## config.mk

```make
export PLATFORM = asap7
export DESIGN_NAME = memory_arbiter
export DESIGN_NICKNAME = d
export VERILOG_FILES = /design/src/rtl/cpu_types_pkg.sv /design/src/rtl/memory_arbiter.sv
export SDC_FILE = /design/constraint.sdc
export NUM_CORES = 1
export LEC_CHECK = 0
export ABC_CLOCK_PERIOD_IN_PS = 201
export BUFFER_PORTS_ARGS = -buffer_cell BUFx2_ASAP7_75t_R
export CAP_MARGIN = 0
export CORE_ASPECT_RATIO = 1.5
export CORE_MARGIN = 1.5
export CORE_UTILIZATION = 26
export CORNER = TC
export CTS_BUF_LIST = BUFx16f_ASAP7_75t_R
export CTS_CLUSTER_DIAMETER = 8
export CTS_CLUSTER_SIZE = 25
export DETAILED_ROUTE_END_ITERATION = 10
export GPL_ROUTABILITY_DRIVEN = 0
export PLACE_DENSITY = 0.8
export SKIP_LAST_GASP = 1
export SYNTH_ARGS = -nofsm -noshare
export SYNTH_HDL_FRONTEND = slang
export SYNTH_SLANG_ARGS = --single-unit
export TNS_END_PERCENT = 5
```

## constraint.sdc

```tcl
# times in ps, capacitances in fF
create_clock -name CLK -period 201 [get_ports CLK]
set_clock_uncertainty 10 [all_clocks]
set_input_delay 20.1 -clock CLK [delete_from_list [all_inputs] [get_ports CLK]]
set_output_delay 20.1 -clock CLK [all_outputs]
set_load 5 [all_outputs]
```

## src/rtl/cpu_types_pkg.sv

```systemverilog
// Shared CPU datapath types: word type, RAM handshake state and arbiter states.
package cpu_types_pkg;

    localparam int unsigned WORD_W = 32;

    typedef logic [WORD_W-1:0] word_t;

    typedef enum logic [1:0] {
        FREE   = 2'd0,
        BUSY   = 2'd1,
        ACCESS = 2'd2,
        ERROR  = 2'd3
    } ramstate_t;

    typedef enum logic [1:0] {
        IDLE  = 2'd0,
        DSERV = 2'd1,
        ISERV = 2'd2
    } arb_state_t;

endpackage

```

## src/rtl/memory_arbiter.sv

```systemverilog
// Single-port RAM arbiter between icache and dcache.
// dcache has priority and holds the port across a two-word block; a starve
// counter forces an icache grant once too many dcache words went by while
// the icache was waiting.
import cpu_types_pkg::*;

module memory_arbiter #(
    parameter int unsigned STARVE_MAX = 4
) (
    input  logic        CLK,
    input  logic        nRST,
    // icache side
    input  logic        iREN,
    input  logic [31:0] iaddr,
    output logic        iwait,
    output logic [31:0] iload,
    // dcache side
    input  logic        dREN,
    input  logic        dWEN,
    input  logic [31:0] daddr,
    input  logic [31:0] dstore,
    output logic        dwait,
    output logic [31:0] dload,
    // RAM port
    output logic        ramREN,
    output logic        ramWEN,
    output logic [31:0] ramaddr,
    output logic [31:0] ramstore,
    input  logic [31:0] ramload,
    input  logic [1:0]  ramstate
);

    localparam int unsigned CNT_W = (STARVE_MAX < 1) ? 1 : $clog2(STARVE_MAX + 1);
    localparam logic [CNT_W-1:0] STARVE_LIM = CNT_W'(STARVE_MAX);

    arb_state_t       state;
    arb_state_t       state_next;
    logic [CNT_W-1:0] starve;
    logic [CNT_W-1:0] starve_next;
    ramstate_t        rs;
    logic             done;
    logic             dreq;

    assign rs   = ramstate_t'(ramstate);
    assign done = (rs == ACCESS);
    assign dreq = dREN | dWEN;

    // Read data is shared by both caches; each only uses it when its wait drops.
    assign iload = ramload;
    assign dload = ramload;

    // State and starve counter registers with synchronous reset.
    always_ff @(posedge CLK) begin
        if (!nRST) begin
            state  <= IDLE;
            starve <= '0;
        end else begin
            state  <= state_next;
            starve <= starve_next;
        end
    end

    // Next-state and RAM/cache handshake decode.
    always_comb begin
        state_next = state;
        ramREN     = 1'b0;
        ramWEN     = 1'b0;
        ramaddr    = '0;
        ramstore   = '0;
        iwait      = 1'b1;
        dwait      = 1'b1;
        case (state)
            IDLE: begin
                if (iREN && (starve >= STARVE_LIM)) begin
                    state_next = ISERV;
                end else if (dreq) begin
                    state_next = DSERV;
                end else if (iREN) begin
                    state_next = ISERV;
                end
            end
            DSERV: begin
                ramaddr  = daddr;
                ramstore = dstore;
                ramWEN   = dWEN;
                ramREN   = dREN & ~dWEN;
                dwait    = ~done;
                // Even word keeps the lock so the odd word of the block follows.
                if (!dreq) begin
                    state_next = IDLE;
                end else if (done && daddr[2]) begin
                    state_next = IDLE;
                end
            end
            ISERV: begin
                ramaddr = iaddr;
                ramREN  = 1'b1;
                iwait   = ~done;
                if (done || !iREN) begin
                    state_next = IDLE;
                end
            end
            default: begin
                state_next = IDLE;
            end
        endcase
        // Hold every output at its idle value while reset is asserted.
        if (!nRST) begin
            ramREN   = 1'b0;
            ramWEN   = 1'b0;
            ramaddr  = '0;
            ramstore = '0;
            iwait    = 1'b1;
            dwait    = 1'b1;
        end
    end

    // Starve counter: counts dcache words served while the icache waits.
    always_comb begin
        starve_next = starve;
        if (!iREN) begin
            starve_next = '0;
        end else if ((state == ISERV) && done) begin
            starve_next = '0;
        end else if ((state == DSERV) && done && (starve < STARVE_LIM)) begin
            starve_next = starve + CNT_W'(1);
        end
    end

endmodule
```

==> results.json, run 1 <==
{
  "post-route-util_pct": 49.5,
  "hp-class": "primary input to flop",
  "ys_warn_count": 1,
  "synth.cell_area_um2": 18.1,
  "synth-seq-area-share_pct": 8.08,
  "crit_arrival_ps": 230,
  "area_growth_pct": 84.9,
  "switching_share_pct": 32.3,
  "min_period_over_period_pct": 130,
  "drive_gt1_share_pct": 90.0,
  "hold_slack_ps": 6.43,
  "syn_inst": 183,
  "syn_area_per_cell_um2": 0.0986,
  "crit_type": "flop to output pin",
  "slew_headroom_pct": 84.6,
  "coreArea_um2": 67.4,
  "rrSetupSlack_ps": -32,
  "p_leak_nw": 40.6,
  "period_minus_slack_ps": 260,
  "max_freq_mhz": 3840,
  "nets": 437,
  "htree_levels": 1,
  "clk_pin_slew_ps": 7,
  "p_int_mw": 0.226,
  "initial_utilization_pct": 26.8,
  "diodes": 0,
  "wl_per_cell_um": 2.19,
  "drt_wl_total_um": 820,
  "clkPwrFrac_pct": 37.6,
  "comb_power_share_pct": 52.4,
  "fillers": 363,
  "violations": "negative setup slack",
  "overflow": 0,
  "ir_drop_mv": 2.79,
  "syn-num-nets": 318,
  "grt_max_degree": 25,
  "drtIter0Drc": 39,
  "p_per_area_mw_per_mm2": 10000,
  "worstPathRequired_ps": 171,
  "drv_cap": 0,
  "io_pins": 267,
  "root_buffer": "BUFx16f",
  "dieHeight_um": 13.2,
  "die_area_um2": 129,
  "grt_usage_pct": 7.35,
  "fp.dieW_um": 9.80,
  "cts_sinks": 5,
  "dp_cells": 364,
  "endpoint_kind": "output pin",
  "synthArstFlopShare_pct": 0,
  "row_count": 37,
  "vias": 2254,
  "final_max_slew_viol_count": 0,
  "regArea_um2": 1.47,
  "ys_ff_latch": 5,
  "max_slew.worst_pin.slew_ps": 49.4,
  "finalHoldViolations": 0,
  "rsz0062_at_grt": "yes",
  "dp_hpwl_um": 696,
  "fin_ws_ps": -59.4,
  "portBuffers": 170,
  "multi_input_area_um2": 12.8,
  "via_per_inst": 6.01,
  "grt_pass1_wl_um": 1210,
  "outcome": "finished, violations left",
  "startpoint_type": "flop",
  "ys_top_cells_by_area": "BUFx2 29%, AO32x1 22%, AND2x2 16%",
  "finalSetupTns_ps": -3875,
  "cts_max_path_buffers": 2,
  "setup_viol": 71,
  "cts_tree": "done",
  "fin_cells": 375,
  "pre_cts_ws_ps": -34.8,
  "pwr-share-seq_pct": 10.0,
  "clkLatencyLatePin_ps": 34,
  "yosys_most_used_dff": "DFFHQNx1",
  "drc_errors": 0,
  "grt_pass1_vias": 2323,
  "cp_max_fo": 7,
  "cts_buffers": 3,
  "synth_cell_type_count": 24,
  "synth_top_area_share_pct": 29.5,
  "route.antenna.remaining_nets": 0,
  "switchingPower_mw": 0.108,
  "detail_route.first_pass.iterations": 2,
  "synth_area_leader_cell": "BUFx2"
}
routing by layer:
metal  GRT usage, %  vias up  wire (µm)
M1                -      830          -
M2             10.9      997        223
M3             13.5      232        346
M4             6.03      180        133
M5             6.04       15        115
M6            0.337        0          3
M7                0        -          0
stage by stage:
| stage | cell area (µm²) | power [mW] |
|---|---|---|
| detailed placement | 30.6 | 0.196 |
| CTS | 33.4 | 0.336 |
| finish | 33.4 | 0.334 |
| floorplan | 20.7 | 0.188 |
| global route | 33.4 | 0.344 |
| global placement | 30.6 | 0.195 |
cells by family after synthesis:
group	count (synthesis)	share of synthesized area (%)
compound gates	41	26.8
buf+inv	85	35.1
xor+xnor	1	0.969
simple gates	51	29.1
flops	5	8.08
cells in the final DEF (no fill, tap or decap), drive strengths merged:
| cell | count |
|---|---|
| OR3 | 1 |
| NAND3 | 2 |
| OR4 | 1 |
| AND3 | 3 |
| AOI221 | 1 |
| BUF | 193 |
| OA22 | 1 |
| XNOR2 | 1 |
| OAI22 | 1 |
| AND4 | 2 |
| AO32 | 34 |
| NOR2 | 1 |
| INV | 8 |
| AND5 | 2 |
| AND2 | 36 |
| AOI21 | 1 |
| DFFHQN | 5 |
| AO21 | 3 |
| NAND2 | 5 |
power by group through the flow:
stage          sequential (mW)  clock [mW]  combinational, mW
5_1_grt                 0.0333       0.129              0.182
3_3_place_gp            0.0338           0              0.161
4_1_cts                 0.0333       0.127              0.176
2_1_floorplan           0.0345           0              0.154
3_5_place_dp            0.0338           0              0.162
6_report                0.0333       0.125              0.175
critical path: stages (launching register included):
cell,delay (ps)
DFFHQNx2,61
INVx3,13
AND3x4,33
BUFx3,25
AO32x2,38
BUFx3,24
layout make-up:
class,instances,share of cell area (%)
Clock buffer,3,2.88
Clock inverter,1,0.131
Inverter,7,1.05
Multi-Input combinational cell,95,38.4
Sequential cell,5,4.41
Tap cell,74,6.47
Timing Repair Buffer,190,46.7
registers in the layout, summed over array words and instances, names as in the netlist:
register / cells
state: 2
starve: 3
what timing repair did:
| item | in CTS | in global routing |
|---|---|---|
| endpoints found under the setup margin | 71 | 71 |
| cloned | 5 | 0 |
| gates resized for setup | 39 | 0 |
| setup buffers | 2 | 0 |
| hold buffers | 0 | 0 |
| pin swaps | 2 | 0 |
cell usage after synthesis (all sizes together), types with 2 or more instances:
cell type	number
AO21	3
NAND3	2
AND2	35
BUF	78
NAND2	5
INV	7
AO32	34
AND5	2
DFFHQN	5
AND4	2
AND3	2
worst paths after layout:
kind	start	end	cells past startpoint
max reg2reg	state[1]	starve[0]	5
min reg2reg	starve[0]	starve[0]	2
max	state[0]	ramaddr[29]	5
min	iREN	starve[0]	2
Power figures use the tool's default switching activity.
==> run 2: changes to the inputs <==
--- a/config.mk
+++ b/config.mk
@@ -5,19 +5,19 @@
 export SDC_FILE = /design/constraint.sdc
 export NUM_CORES = 1
 export LEC_CHECK = 0
-export ABC_CLOCK_PERIOD_IN_PS = 201
+export ABC_CLOCK_PERIOD_IN_PS = 275
 export BUFFER_PORTS_ARGS = -buffer_cell BUFx2_ASAP7_75t_R
 export CAP_MARGIN = 0
 export CORE_ASPECT_RATIO = 1.5
 export CORE_MARGIN = 1.5
-export CORE_UTILIZATION = 26
+export CORE_UTILIZATION = 29
 export CORNER = TC
 export CTS_BUF_LIST = BUFx16f_ASAP7_75t_R
 export CTS_CLUSTER_DIAMETER = 8
 export CTS_CLUSTER_SIZE = 25
 export DETAILED_ROUTE_END_ITERATION = 10
 export GPL_ROUTABILITY_DRIVEN = 0
-export PLACE_DENSITY = 0.8
+export PLACE_DENSITY = 0.84
 export SKIP_LAST_GASP = 1
 export SYNTH_ARGS = -nofsm -noshare
 export SYNTH_HDL_FRONTEND = slang
==> constraint.sdc (replaced) <==
# times in ps, capacitances in fF
create_clock -name CLK -period 275 [get_ports CLK]
set_clock_uncertainty 10 [all_clocks]
set_input_delay 27.5 -clock CLK [delete_from_list [all_inputs] [get_ports CLK]]
set_output_delay 27.5 -clock CLK [all_outputs]
set_load 5 [all_outputs]
==> results.json, run 2 (same netlist as run 1, synthesis figures left out) <==
{
  "drv_cap": 0,
  "crit_type": "flop to output pin",
  "clk_pin_slew_ps": 7,
  "nets": 423,
  "cts_max_path_buffers": 2,
  "regMostFlops": "starve",
  "drt_wl_total_um": 841,
  "top_regs": "starve: 3 flops, state: 2 flops",
  "wl_per_cell_um": 2.36,
  "fillers": 341,
  "min_path_cells": 2,
  "hp-class": "primary input to flop",
  "cts_buffers": 3,
  "cts_tree": "done",
  "hold_start": "iREN",
  "route.antenna.remaining_nets": 0,
  "diodes": 0,
  "setup_viol": 0,
  "grt_pass1_wl_um": 1200,
  "grtUsagem4_pct": 4.64,
  "outcome": "complete, no violations",
  "vias": 2193,
  "hold_slack_ps": 12.1,
  "detail_route.first_pass.iterations": 2,
  "die_area_um2": 120,
  "portBuffers": 170,
  "grt_use_m2_pct": 12.6,
  "cp_max_fo": 17,
  "p_leak_nw": 29.9,
  "crit_arrival_ps": 227,
  "p_per_area_mw_per_mm2": 7740,
  "period_minus_slack_ps": 265,
  "grt.busiest_layer": "M3",
  "worstPathRequired_ps": 238,
  "post-route-util_pct": 47.1,
  "io_pins": 267,
  "drtIter0Drc": 45,
  "grtUsagem3_pct": 14.9,
  "coreArea_um2": 60.7,
  "ir_drop_mv": 2.29,
  "multi_input_area_um2": 10.6,
  "rsz0062_at_grt": "no",
  "startpoint_type": "flop",
  "htree_levels": 1,
  "initial_utilization_pct": 29.7,
  "min_period_over_period_pct": 96.2,
  "fin_ws_ps": 10.4,
  "dp_hpwl_um": 697,
  "endpoint_kind": "output pin",
  "grt_usage_pct": 7.94,
  "max_slew.worst_pin.slew_ps": 94.6,
  "r2r_cells": 4,
  "grt_pass1_vias": 2159,
  "layout.cells.most_common": "BUFx2",
  "drive_gt1_share_pct": 77.4,
  "overflow": 0,
  "clkLatencyLatePin_ps": 34,
  "drc_errors": 0,
  "max_freq_mhz": 3780,
  "dieHeight_um": 12.7,
  "pre_cts_ws_ps": 18.7,
  "final_max_slew_viol_count": 0,
  "p_total_mw": 0.221,
  "crit_start": "state[0]",
  "root_buffer": "BUFx16f",
  "regArea_um2": 1.46,
  "via_per_inst": 6.14,
  "fp.dieW_um": 9.44,
  "r2r-start": "state[1]",
  "layout_common_cells": "169 x BUFx2, 34 x AO32x1, 32 x AND2x2",
  "row_count": 35,
  "cts_sinks": 5,
  "finalHoldViolations": 0,
  "slew_headroom_pct": 70.5,
  "area_growth_pct": 58.6,
  "grt_max_degree": 41,
  "largest_reg_flops": 3
}
==> run 2: where the power goes <==
| part | switching (mW) | internal, mW | leakage [nW] | total, mW |
|---|---|---|---|---|
| Clock | 0.0158 | 0.0757 | 1.56 | 0.0914 |
| Combinational | 0.0563 | 0.0498 | 27.3 | 0.106 |
| Sequential | 0.000822 | 0.0231 | 1.11 | 0.0239 |
| Total | 0.0729 | 0.149 | 29.9 | 0.221 |
==> run 2: per-layer routing <==
layer	wire [µm]	vias up
M5	127	16
M4	137	182
M2	228	960
M7	0	-
M3	344	235
M6	3	0
M1	-	800
==> run 2: cell type report <==
cell class | count | area share, %
Inverter | 7 | 1.17
Clock inverter | 1 | 0.153
Tap cell | 70 | 7.13
Multi-Input combinational cell | 94 | 36.9
Clock buffer | 3 | 3.36
Timing Repair Buffer | 177 | 46.2
Sequential cell | 5 | 5.09
==> run 2: timing repair <==
action                                 in CTS  in global routing
setup endpoints to repair                  43                 48
hold buffers                                0                  0
gates resized for setup                    10                  2
gates cloned                                2                  1
endpoints found under the hold margin       0                  0
setup buffers                               1                  0
==> run 2: path summary, 6_finish.rpt <==
kind                     to  slack [ps]
setup reg to reg  starve[1]          60
hold / removal    starve[0]          12
setup / recovery     ramREN          10
hold reg to reg   starve[2]          54
==> run 2: stage by stage <==
stage          cell area [µm²]  instances  TNS (ps)
5_1_grt                   28.6        357         0
6_report                  28.6        357         0
3_3_place_gp              26.9        349         0
4_1_cts                   28.4        356     -2.51
3_5_place_dp              26.9        349         0
2_1_floorplan             18.1        183         0
==> run 2: critical path: stages, from the launching register on <==
cell	delay, ps
DFFHQNx1	59
INVx3	13
AND3x4	32
BUFx6f	25
AO32x1	33
BUFx2	28
